==> src/rtl/mips_pkg.sv <==
// Shared definitions for the multi-cycle MIPS control path: opcodes, ALUOp classes,
// mux select codes and the sequencer state encoding. Optional JAL support: MULTICYCLE_JAL_EN.
package mips_pkg;

    localparam int unsigned OPCODE_W = 6;
    localparam int unsigned ALUOP_W  = 3;

    localparam logic [OPCODE_W-1:0] OpcR    = 6'b000000;
    localparam logic [OPCODE_W-1:0] OpcLw   = 6'b100011;
    localparam logic [OPCODE_W-1:0] OpcSw   = 6'b101011;
    localparam logic [OPCODE_W-1:0] OpcBeq  = 6'b000100;
    localparam logic [OPCODE_W-1:0] OpcBne  = 6'b000101;
    localparam logic [OPCODE_W-1:0] OpcAddi = 6'b001000;
    localparam logic [OPCODE_W-1:0] OpcOri  = 6'b001101;
    localparam logic [OPCODE_W-1:0] OpcLui  = 6'b001111;
    localparam logic [OPCODE_W-1:0] OpcJ    = 6'b000010;
    localparam logic [OPCODE_W-1:0] OpcJal  = 6'b000011;

    // Class codes shared with the ALU control decoder.
    localparam logic [ALUOP_W-1:0] AluOpRtype  = 3'b111;
    localparam logic [ALUOP_W-1:0] AluOpLui    = 3'b110;
    localparam logic [ALUOP_W-1:0] AluOpOri    = 3'b101;
    localparam logic [ALUOP_W-1:0] AluOpAdd    = 3'b100;
    localparam logic [ALUOP_W-1:0] AluOpBranch = 3'b011;
    localparam logic [ALUOP_W-1:0] AluOpMem    = 3'b010;

    localparam logic [1:0] SrcBRt     = 2'b00;
    localparam logic [1:0] SrcBFour   = 2'b01;
    localparam logic [1:0] SrcBImm    = 2'b10;
    localparam logic [1:0] SrcBImmSh2 = 2'b11;

    localparam logic [1:0] PcSrcAlu    = 2'b00;
    localparam logic [1:0] PcSrcAluOut = 2'b01;
    localparam logic [1:0] PcSrcJump   = 2'b10;

    typedef enum logic [3:0] {
        StFetch   = 4'd0,
        StDecode  = 4'd1,
        StMemAddr = 4'd2,
        StMemRead = 4'd3,
        StMemWb   = 4'd4,
        StMemWrite = 4'd5,
        StExecR   = 4'd6,
        StExecI   = 4'd7,
        StAluWb   = 4'd8,
        StBranch  = 4'd9,
        StJump    = 4'd10,
        StJalLink = 4'd11
    } state_e;

    // Successor of DECODE; StFetch doubles as the illegal-opcode exit.
    function automatic state_e decode_next(input logic [OPCODE_W-1:0] opc);
        case (opc)
            OpcLw, OpcSw:             return StMemAddr;
            OpcR:                     return StExecR;
            OpcAddi, OpcOri, OpcLui:  return StExecI;
            OpcBeq, OpcBne:           return StBranch;
            OpcJ:                     return StJump;
`ifdef MULTICYCLE_JAL_EN
            OpcJal:                   return StJalLink;
`endif
            default:                  return StFetch;
        endcase
    endfunction

    function automatic logic opcode_known(input logic [OPCODE_W-1:0] opc);
        return decode_next(opc) != StFetch;
    endfunction

endpackage

==> src/rtl/multicycle_control_decode.sv <==
// Combinational state-to-output decoder for the multi-cycle sequencer.
// MULTICYCLE_JAL_EN adds the JAL_LINK state decode and the link output.
module multicycle_control_decode
    import mips_pkg::*;
(
    input  state_e               state_i,
    input  logic [OPCODE_W-1:0]  opcode_i,
    input  logic                 zero_i,
    output logic [ALUOP_W-1:0]   alu_op_o,
    output logic                 alu_src_a_o,
    output logic [1:0]           alu_src_b_o,
    output logic                 pc_write_o,
    output logic                 ir_write_o,
    output logic                 mem_read_o,
    output logic                 mem_write_o,
    output logic                 reg_write_o,
    output logic                 iord_o,
    output logic [1:0]           pc_src_o,
    output logic                 reg_dst_o,
    output logic                 mem_to_reg_o,
    output logic                 illegal_o
`ifdef MULTICYCLE_JAL_EN
    ,
    output logic                 link_o
`endif
);

    always_comb begin
        alu_op_o     = '0;
        alu_src_a_o  = 1'b0;
        alu_src_b_o  = SrcBRt;
        pc_write_o   = 1'b0;
        ir_write_o   = 1'b0;
        mem_read_o   = 1'b0;
        mem_write_o  = 1'b0;
        reg_write_o  = 1'b0;
        iord_o       = 1'b0;
        pc_src_o     = PcSrcAlu;
        reg_dst_o    = 1'b0;
        mem_to_reg_o = 1'b0;
        illegal_o    = 1'b0;
`ifdef MULTICYCLE_JAL_EN
        link_o       = 1'b0;
`endif
        unique case (state_i)
            StFetch: begin
                mem_read_o  = 1'b1;
                alu_src_b_o = SrcBFour;
                alu_op_o    = AluOpAdd;
                // Write enables are gated by mem_ready in the top.
                ir_write_o  = 1'b1;
                pc_write_o  = 1'b1;
            end
            StDecode: begin
                alu_src_b_o = SrcBImmSh2;
                alu_op_o    = AluOpAdd;
                illegal_o   = !opcode_known(opcode_i);
            end
            StMemAddr: begin
                alu_src_a_o = 1'b1;
                alu_src_b_o = SrcBImm;
                alu_op_o    = AluOpMem;
            end
            StMemRead: begin
                mem_read_o = 1'b1;
                iord_o     = 1'b1;
            end
            StMemWb: begin
                reg_write_o  = 1'b1;
                mem_to_reg_o = 1'b1;
            end
            StMemWrite: begin
                mem_write_o = 1'b1;
                iord_o      = 1'b1;
            end
            StExecR: begin
                alu_src_a_o = 1'b1;
                alu_op_o    = AluOpRtype;
            end
            StExecI: begin
                alu_src_a_o = 1'b1;
                alu_src_b_o = SrcBImm;
                case (opcode_i)
                    OpcOri:  alu_op_o = AluOpOri;
                    OpcLui:  alu_op_o = AluOpLui;
                    default: alu_op_o = AluOpAdd;
                endcase
            end
            StAluWb: begin
                reg_write_o = 1'b1;
                reg_dst_o   = (opcode_i == OpcR);
            end
            StBranch: begin
                alu_src_a_o = 1'b1;
                alu_op_o    = AluOpBranch;
                pc_src_o    = PcSrcAluOut;
                pc_write_o  = ((opcode_i == OpcBeq) && zero_i) ||
                              ((opcode_i == OpcBne) && !zero_i);
            end
            StJump: begin
                pc_src_o   = PcSrcJump;
                pc_write_o = 1'b1;
            end
`ifdef MULTICYCLE_JAL_EN
            StJalLink: begin
                // src_b=00 is a zero operand here, so ALU output is the PC.
                alu_op_o    = AluOpAdd;
                reg_write_o = 1'b1;
                link_o      = 1'b1;
            end
`endif
            default: ;
        endcase
    end

endmodule

==> src/rtl/multicycle_control.sv <==
// Multi-cycle MIPS sequencer: state register and next-state logic around the output decoder.
// MULTICYCLE_JAL_EN enables JAL (opcode 000011) and the link output.
module multicycle_control
    import mips_pkg::*;
(
    input  logic                 clk,
    input  logic                 reset,
    input  logic [OPCODE_W-1:0]  opcode,
    input  logic                 zero,
    input  logic                 mem_ready,
    output logic [ALUOP_W-1:0]   alu_op,
    output logic                 alu_src_a,
    output logic [1:0]           alu_src_b,
    output logic                 pc_write,
    output logic                 ir_write,
    output logic                 mem_read,
    output logic                 mem_write,
    output logic                 reg_write,
    output logic                 iord,
    output logic [1:0]           pc_src,
    output logic                 reg_dst,
    output logic                 mem_to_reg,
    output logic                 illegal
`ifdef MULTICYCLE_JAL_EN
    ,
    output logic                 link
`endif
);

    state_e state_q, state_d, dec_state;
    logic   dec_pc_write, dec_ir_write;

    always_comb begin
        state_d = state_q;
        unique case (state_q)
            StFetch:    if (mem_ready) state_d = StDecode;
            StDecode:   state_d = decode_next(opcode);
            StMemAddr:  state_d = (opcode == OpcLw) ? StMemRead : StMemWrite;
            StMemRead:  if (mem_ready) state_d = StMemWb;
            StMemWb:    state_d = StFetch;
            StMemWrite: if (mem_ready) state_d = StFetch;
            StExecR:    state_d = StAluWb;
            StExecI:    state_d = StAluWb;
            StAluWb:    state_d = StFetch;
            StBranch:   state_d = StFetch;
            StJump:     state_d = StFetch;
            StJalLink:  state_d = StJump;
            default:    state_d = StFetch;
        endcase
    end

    always_ff @(posedge clk) begin
        if (reset) begin
            state_q <= StFetch;
        end else begin
            state_q <= state_d;
        end
    end

    // Decoding FETCH while in reset suppresses any in-flight store or write-back.
    assign dec_state = reset ? StFetch : state_q;

    multicycle_control_decode u_decode (
        .state_i      (dec_state),
        .opcode_i     (opcode),
        .zero_i       (zero),
        .alu_op_o     (alu_op),
        .alu_src_a_o  (alu_src_a),
        .alu_src_b_o  (alu_src_b),
        .pc_write_o   (dec_pc_write),
        .ir_write_o   (dec_ir_write),
        .mem_read_o   (mem_read),
        .mem_write_o  (mem_write),
        .reg_write_o  (reg_write),
        .iord_o       (iord),
        .pc_src_o     (pc_src),
        .reg_dst_o    (reg_dst),
        .mem_to_reg_o (mem_to_reg),
        .illegal_o    (illegal)
`ifdef MULTICYCLE_JAL_EN
        ,
        .link_o       (link)
`endif
    );

    // FETCH commits the instruction only once memory delivers it.
    always_comb begin
        pc_write = dec_pc_write;
        ir_write = dec_ir_write;
        if (dec_state == StFetch) begin
            pc_write = dec_pc_write && mem_ready && !reset;
            ir_write = dec_ir_write && mem_ready && !reset;
        end
    end

endmodule

==> config.mk <==
export PLATFORM = ihp-sg13g2
export DESIGN_NAME = multicycle_control
export DESIGN_NICKNAME = d
export VERILOG_FILES = /design/src/rtl/mips_pkg.sv /design/src/rtl/multicycle_control_decode.sv /design/src/rtl/multicycle_control.sv
export SDC_FILE = /design/constraint.sdc
export NUM_CORES = 1
export LEC_CHECK = 0
export ABC_CLOCK_PERIOD_IN_PS = 2800
export BUFFER_PORTS_ARGS = -buffer_cell sg13g2_buf_2
export CAP_MARGIN = 40
export CORE_AREA = 18 18 81 84
export CTS_CLUSTER_DIAMETER = 100
export DETAILED_ROUTE_END_ITERATION = 7
export DIE_AREA = 0 0 99 102
export PLACE_DENSITY = 0.54
export SYNTH_ARGS = -nofsm -noshare
export SYNTH_HDL_FRONTEND = slang
export SYNTH_SLANG_ARGS = --single-unit
export TNS_END_PERCENT = 30
==> constraint.sdc <==
create_clock -name clk -period 2.8 [get_ports clk]
set_input_delay 0.28 -clock clk [delete_from_list [all_inputs] [get_ports clk]]
set_output_delay 0.28 -clock clk [all_outputs]
set_load 0.01 [all_outputs]
==> results.cfg, run 1 <==
[run_status]
status = completed

[finish]
largest_register_ffs = 4
multi_input_area_mm2 = 0.00101
largest_registers = state_q (4)
layout.cells.non_filler = 150
fin_area_mm2 = 0.00157
final.fill_count = 294
regArea_um2 = 196
diodes = 0
regMostFlops = state_q
final_nets = 162
drive_above_1_share_pct = 27.3
area_growth_pct = 16.8

[clocking]
root_buffer = buf_2
cts_tree = built
cts_resized = 0
htreeDepth = 1
postCtsSetupRepairBufs = 0
insertion_delay_ns = 0.14
clk_pin_slew_worst_paths_ns = 0.03
hold_buffers = 0
numCtsBuffers = 3
cts_max_path_buffers = 2
clkSinkCount = 4

[placement]
io_buffers = 26
placed_cell_area_mm2 = 0.00155
place_congestion = 0.490
dp_hpwl_um = 2770
dp.cells = 147

[global_route]
grt_max_degree = 9
grt_pass1_vias = 915
antenna_found_initial = 0
grt-ovfl-total = 0
grt_pass1_wl_um = 5510
grt_usage_pct = 4.82

[timing]
drv_fanout = 0
relSlewSlack_pct = 91.2
period_share_pct = 54.1
tns_ns = 0
worst_pin_slew_ns = 0.221
fmax_mhz = 660
finalSetupViolCount = 0
hold_violations = 0
finClkSkew_ns = 0.000387
hold_slack_ns = 0.300
final.min_clock_period_ns = 1.52
drv_slew = 0
rsz0062_at_grt = false

[power]
p_seq_share_pct = 39.1
clock_power_share_pct = 16.4
net-switching-power_uw = 83.4
combPwrFrac_pct = 44.4
p_int_uw = 151
power_uw = 235
ir_drop_uv = 1950
p_sw_share_pct = 35.5
p_per_area_mw_per_mm2 = 149
p_leak_nw = 152

[drt]
dr.pass1.iters = 4
num_vias = 891
first_iter_violations = 48
antenna_left = 0
route.detailed.drc = 0
wl_um = 3390
wl_per_cell_um = 22.6
viasPerCell = 5.94

[die]
tapCellCount = 0
chipHeight_um = 102
start_util_pct = 33.6
io_pins = 27
core_area_mm2 = 0.00401
dieArea_mm2 = 0.0101
core.rowCount = 17
die_w_um = 99

[synth]
netlist.area_leader.share_pct = 14.5
yosys.area.top_type = dfrbpq_1
yosys-top-cells-count = nand2_1 (13), a21oi_1 (11), nor2_1 (10)
avgSynthCellArea_um2 = 11.5
synth_cells = 117
yosysSeqAreaShare_pct = 14.5
ys.warnings.count = 1
synthMostInstantiatedCell = nand2_1
ys_seq_elements = 4
synth.cell_area_mm2 = 0.00135
synth_ff_type = dfrbpq_1
synth_area_leaders = dfrbpq_1 (15%), a21oi_1 (7.4%), nand2_1 (7.0%), nor3_1 (6.1%), nor2_1 (5.4%)
synthDistinctLibCells = 35

[job]
drv_cap = 0

[setup_path]
path_max_fanout = 8
reg2reg_slack_ns = 1.58
crit_type = flop to output port
end_kind = output port
startpoint_type = flop
arrival_ns = 1.24
required_ns = 2.52

[min_path]
hold_path_class = input port to flop
==> stage by stage <==
| step | worst slack [ns] | utilization (%) |
|---|---|---|
| floorplan | 1.73 | - |
| global placement | 1.46 | 38.6 |
| detailed placement | 1.46 | 38.6 |
| CTS | 1.29 | 39.3 |
| global route | 1.16 | 39.3 |
| finish | 1.28 | 39.3 |
==> critical path, stage by stage, from the launching register on <==
cell,delay [ns]
dfrbpq_1,0.25
buf_1,0.18
nor2_2,0.12
nand3_1,0.22
nor3_2,0.12
a22oi_1,0.08
inv_1,0.04
buf_2,0.08
==> cell type report <==
type	instances	area share (%)
timing repair buffer	33	18.2
multi-input combinational	101	63.8
sequential	4	12.4
clock buffer	3	1.73
tie	4	1.84
inverter	5	1.96
==> cell families after synthesis <==
| group | Yosys count | synth area share (%) |
|---|---|---|
| mux | 1 | 1.35 |
| buf+inv | 11 | 10.4 |
| compound gates | 24 | 17.9 |
| flops | 4 | 14.5 |
| other cells | 1 | 0.538 |
| simple gates | 73 | 52.1 |
| xor+xnor | 3 | 3.23 |
==> final timing paths <==
path | from | endpoint | depth (start not counted)
max reg2reg | state_q[0] | state_q[2] | 6
min reg2reg | state_q[2] | state_q[3] | 2
max | state_q[1] | pc_write | 7
min | reset | state_q[2] | 2
==> power groups by stage <==
stage | logic (mW) | clock network, mW | registers [mW]
2_1_floorplan | 0.0795 | 0 | 0.0902
3_3_place_gp | 0.106 | 0 | 0.0926
3_5_place_dp | 0.104 | 0 | 0.0928
4_1_cts | 0.104 | 0.0393 | 0.0920
5_1_grt | 0.116 | 0.0438 | 0.0931
6_report | 0.104 | 0.0386 | 0.0920
==> cell usage in the layout, fill, tap and decap left out, drive strengths merged, types with 5 or more instances in the layout <==
cell type / synthesis / layout
nand3: 6 / 6
o21ai: 6 / 6
a21oi: 11 / 11
nor2b: 5 / 5
buf: 6 / 36
nor3: 12 / 12
nand2: 13 / 13
or2: 5 / 5
nand2b: 7 / 7
nor2: 11 / 11
inv: 5 / 5
==> metal layers <==
layer   vias up  global-route usage, %  wire length (µm)
Metal4        0                      0                98
Metal3       24                   7.88              1550
Metal2      394                   11.8              1740
Metal5        -                      0                 0
Metal1      473                      -                 -
No activity file was read; power rests on OpenSTA's default activity.
==> inputs of run 2 (changes only) <==
--- a/config.mk
+++ b/config.mk
@@ -5,14 +5,14 @@
 export SDC_FILE = /design/constraint.sdc
 export NUM_CORES = 1
 export LEC_CHECK = 0
-export ABC_CLOCK_PERIOD_IN_PS = 2800
+export ABC_CLOCK_PERIOD_IN_PS = 1300
 export BUFFER_PORTS_ARGS = -buffer_cell sg13g2_buf_2
 export CAP_MARGIN = 40
 export CORE_AREA = 18 18 81 84
 export CTS_CLUSTER_DIAMETER = 100
 export DETAILED_ROUTE_END_ITERATION = 7
 export DIE_AREA = 0 0 99 102
-export PLACE_DENSITY = 0.54
+export PLACE_DENSITY = 0.56
 export SYNTH_ARGS = -nofsm -noshare
 export SYNTH_HDL_FRONTEND = slang
 export SYNTH_SLANG_ARGS = --single-unit
==> constraint.sdc (replaced) <==
create_clock -name clk -period 1.3 [get_ports clk]
set_input_delay 0.13 -clock clk [delete_from_list [all_inputs] [get_ports clk]]
set_output_delay 0.13 -clock clk [all_outputs]
set_load 0.01 [all_outputs]
==> results.cfg, run 2 (same netlist as run 1, synthesis figures left out) <==
[clocking]
htreeDepth = 1
insertion_delay_ns = 0.14
root_buffer = buf_2
clk_pin_slew_worst_paths_ns = 0.03
cts_tree = built
cts_max_path_buffers = 2
postCtsSetupRepairBufs = 0
clkSinkCount = 4
cts_resized = 0
numCtsBuffers = 3
hold_buffers = 0

[drt]
antenna_left = 0
viasPerCell = 6.09
wl_per_cell_um = 22.0
first_iter_violations = 77
route.detailed.drc = 0
dr.pass1.iters = 4
wl_um = 3330
num_vias = 920

[power]
p_seq_share_pct = 38.9
power_uw = 502
clock_power_share_pct = 15.1
combPwrFrac_pct = 46.1
p_sw_share_pct = 34.0
p_leak_nw = 153
net-switching-power_uw = 171
p_int_uw = 331
p_per_area_mw_per_mm2 = 315
ir_drop_uv = 677

[timing]
drv_slew = 0
worst_pin_slew_ns = 0.213
drv_fanout = 0
finalSetupViolCount = 0
tns_ns = 0
rsz0062_at_grt = false
relSlewSlack_pct = 91.5
final.min_clock_period_ns = 1.20
hold_violations = 0
finClkSkew_ns = 0.00212
fmax_mhz = 834
period_share_pct = 92.3

[global_route]
antenna_found_initial = 0
grt_pass1_vias = 915
grt_max_degree = 9
grt_pass1_wl_um = 5280
grt_usage_pct = 4.61
grt-ovfl-total = 0

[finish]
diodes = 0
final.fill_count = 288
largest_register_ffs = 4
final_nets = 163
largest_registers = state_q (4)
area_growth_pct = 18.2
most-common-layout-cells = buf_2 (31), nand2_1 (13), a21oi_1 (11), nor2_1 (10), nor3_1 (9)
regMostFlops = state_q
layout_commonest_cell = buf_2
drive_above_1_share_pct = 29.1
utilization_pct = 39.7

[placement]
place_congestion = 0.483
io_buffers = 26
dp_hpwl_um = 2770

[setup_path]
required_ns = 1.17
path_max_fanout = 6
crit_type = flop to output port
startpoint_type = flop
arrival_ns = 1.07
end_kind = output port

[die]
die_w_um = 99
core.rowCount = 17
tapCellCount = 0
io_pins = 27
dieArea_mm2 = 0.0101
chipHeight_um = 102
core_area_mm2 = 0.00401
start_util_pct = 33.6

[run_status]
status = completed

[min_path]
hold_path_class = input port to flop

[job]
drv_cap = 0
-- run 2: area by class of cell --
class                   count  area (µm²)  area share, %
repair buffers             34         305           19.1
inverters                   5        30.8           1.94
tie cells                   4        29.0           1.82
clock buffers               3        27.2           1.71
flip-flops and latches      4         196           12.3
multi-input cells         101        1010           63.1
-- run 2: through the flow --
| stage | setup WS (ns) | hold WS [ns] | instance area, µm² | cells |
|---|---|---|---|---|
| 2_1_floorplan | 0.397 | 0.265 | 1370 | 120 |
| 3_3_place_gp | 0.189 | 0.399 | 1560 | 148 |
| 3_5_place_dp | 0.188 | 0.405 | 1560 | 148 |
| 4_1_cts | 0.0816 | 0.258 | 1590 | 151 |
| 5_1_grt | 0.0142 | 0.270 | 1590 | 151 |
| 6_report | 0.100 | 0.258 | 1590 | 151 |
-- run 2: final timing paths --
kind	cells after the start	from	to	slack [ns]
min	3	reset	state_q[0]	0.26
max	6	state_q[3]	pc_write	0.10
min reg2reg	2	state_q[3]	state_q[1]	0.47
max reg2reg	6	state_q[2]	state_q[2]	0.24
-- run 2: power by group through the flow --
stage / Clock [mW] / Combinational [mW] / Sequential (mW)
floorplan: 0 / 0.171 / 0.194
global placement: 0 / 0.230 / 0.196
detailed placement: 0 / 0.228 / 0.197
CTS: 0.0776 / 0.229 / 0.195
global route: 0.0837 / 0.254 / 0.197
finish: 0.0757 / 0.231 / 0.195
-- run 2: worst max-delay path: stages (launching register included) --
cell and delay (ns):
dfrbpq_1 0.23, buf_1 0.16, nand3_1 0.22, nor3_2 0.12
a22oi_1 0.08, inv_1 0.04, buf_2 0.08
-- run 2: layer usage --
| layer | GRT usage [%] | vias up | routed length (µm) |
|---|---|---|---|
| Metal1 | - | 474 | - |
| Metal2 | 11.9 | 414 | 1760 |
| Metal3 | 6.99 | 32 | 1430 |
| Metal4 | 0 | 0 | 136 |
| Metal5 | 0 | - | 0 |
==> inputs of run 3 (changes only) <==
--- a/config.mk
+++ b/config.mk
@@ -8,10 +8,10 @@
 export ABC_CLOCK_PERIOD_IN_PS = 1300
 export BUFFER_PORTS_ARGS = -buffer_cell sg13g2_buf_2
 export CAP_MARGIN = 40
-export CORE_AREA = 18 18 81 84
+export CORE_AREA = 22 22 85 88
 export CTS_CLUSTER_DIAMETER = 100
 export DETAILED_ROUTE_END_ITERATION = 7
-export DIE_AREA = 0 0 99 102
+export DIE_AREA = 0 0 107 110
 export PLACE_DENSITY = 0.56
 export SYNTH_ARGS = -nofsm -noshare
 export SYNTH_HDL_FRONTEND = slang
==> results.cfg, run 3 (same netlist as run 1, synthesis figures left out) <==
[run_status]
status = completed

[setup_path]
cp_top_family = simple AND/OR/NAND/NOR gates
arrival_ns = 1.09
cp_cell_sequence = buf_1 > nor2b_2 > nand2_1 > a21oi_1 > or2_1 > buf_2
critical-path-max-stage-delay_ns = 0.25
startpoint_type = flop
crit_type = flop to output port
cp_slowest_cell = dfrbpq_1
end_kind = output port
crit_buf_inv = 2
required_ns = 1.17
path_max_fanout = 8

[global_route]
grt_max_degree = 9
grt_pass1_wl_um = 5650
grt-ovfl-total = 0
grt_usage_pct = 4.31
antenna_found_initial = 0
grt_pass1_vias = 957

[clocking]
hold_buffers = 0
htreeDepth = 1
postCtsSetupRepairBufs = 0
insertion_delay_ns = 0.14
cts_max_path_buffers = 2
numCtsBuffers = 3
clkSinkCount = 4
cts_tree = built
root_buffer = buf_2
clk_pin_slew_worst_paths_ns = 0.03

[timing]
hold_slack_ns = 0.242
drv_slew = 0
drv_fanout = 0
finalSetupViolCount = 0
worst_pin_slew_ns = 0.186
relSlewSlack_pct = 92.6
period_share_pct = 94.1
finClkSkew_ns = 0.00157
hold_violations = 0
fmax_mhz = 818
layout_setup_ws_ns = 0.0772
final.min_clock_period_ns = 1.22
tns_ns = 0
rsz0062_at_grt = false

[drt]
num_vias = 907
metal4_length_um = 41
route.metal3.wl_um = 1530
route.detailed.drc = 0
viasPerCell = 5.89
wl_metal2_um = 1950
first_iter_violations = 72
wl_per_cell_um = 22.9
antenna_left = 0
dr.pass1.iters = 4
wl_um = 3530

[die]
start_util_pct = 33.4
tapCellCount = 0
core.rowCount = 17
chipHeight_um = 110
die_w_um = 107
dieArea_mm2 = 0.0118
core_area_mm2 = 0.00404
io_pins = 27

[finish]
regMostFlops = state_q
largest_register_ffs = 4
diodes = 0
area_growth_pct = 19.2
layout_commonest_cell = buf_2
final_nets = 166
drive_above_1_share_pct = 27.9
fin_area_mm2 = 0.00161
most-common-layout-cells = buf_2 (31), nand2_1 (13), a21oi_1 (11), nor2_1 (10)
largest_registers = state_q (4)

[job]
drv_cap = 0

[power]
power_uw = 505
p_leak_nw = 152
p_per_area_mw_per_mm2 = 314
ir_drop_uv = 2990

[placement]
dp_hpwl_um = 2930
placed_cell_area_mm2 = 0.00158
dpl_worst_slack_ns = 0.202
place_congestion = 0.509
io_buffers = 26

[min_path]
hold_path_class = input port to flop
==> run 3: cell type report <==
type                       count  area, µm²
clock buffer                   3       27.2
fill                         293       2430
tie                            4       29.0
sequential                     4        196
inverter                       5       30.8
multi-input combinational    101       1010
timing repair buffer          37        319
==> run 3: worst reg2reg max path, stage delays in order, from the launching register on <==
cell      delay (ns)
dfrbpq_1        0.25
buf_1           0.19
nor2b_2         0.19
and2_1          0.13
nand2_1         0.06
a21o_1          0.12
a21oi_1         0.07
==> run 3: power by group <==
| part | internal, mW | switching [mW] |
|---|---|---|
| registers | 0.183 | 0.0127 |
| clock network | 0.0450 | 0.0309 |
| logic | 0.102 | 0.131 |
| total | 0.330 | 0.174 |
==> run 3: repair_timing <==
| item | 4_1_cts | 5_1_grt |
|---|---|---|
| resized for setup | 0 | 1 |
| endpoints found under the hold margin | 0 | 0 |
| endpoints found under the setup margin | 0 | 1 |
==> run 3: through the flow <==
stage | cells | utilization (%)
floorplan | 120 | -
global placement | 151 | 39.1
detailed placement | 151 | 39.1
CTS | 154 | 39.7
global route | 154 | 39.8
finish | 154 | 39.8
==> run 3: worst paths after layout <==
kind | from | to | slack (ns) | cells after the start
worst max-delay path | state_q[1] | alu_op[1] | 0.08 | 6
worst min-delay path | reset | state_q[0] | 0.24 | 3
worst max register to register | state_q[1] | state_q[2] | 0.17 | 6
worst min register to register | state_q[3] | state_q[1] | 0.51 | 2
==> run 3: metal layers <==
layer	GRT usage (%)	vias up	share of wire, %
Metal1	-	483	-
Metal4	0	0	1.2
Metal5	0	-	0
Metal3	6.53	9	43
Metal2	11.2	415	55
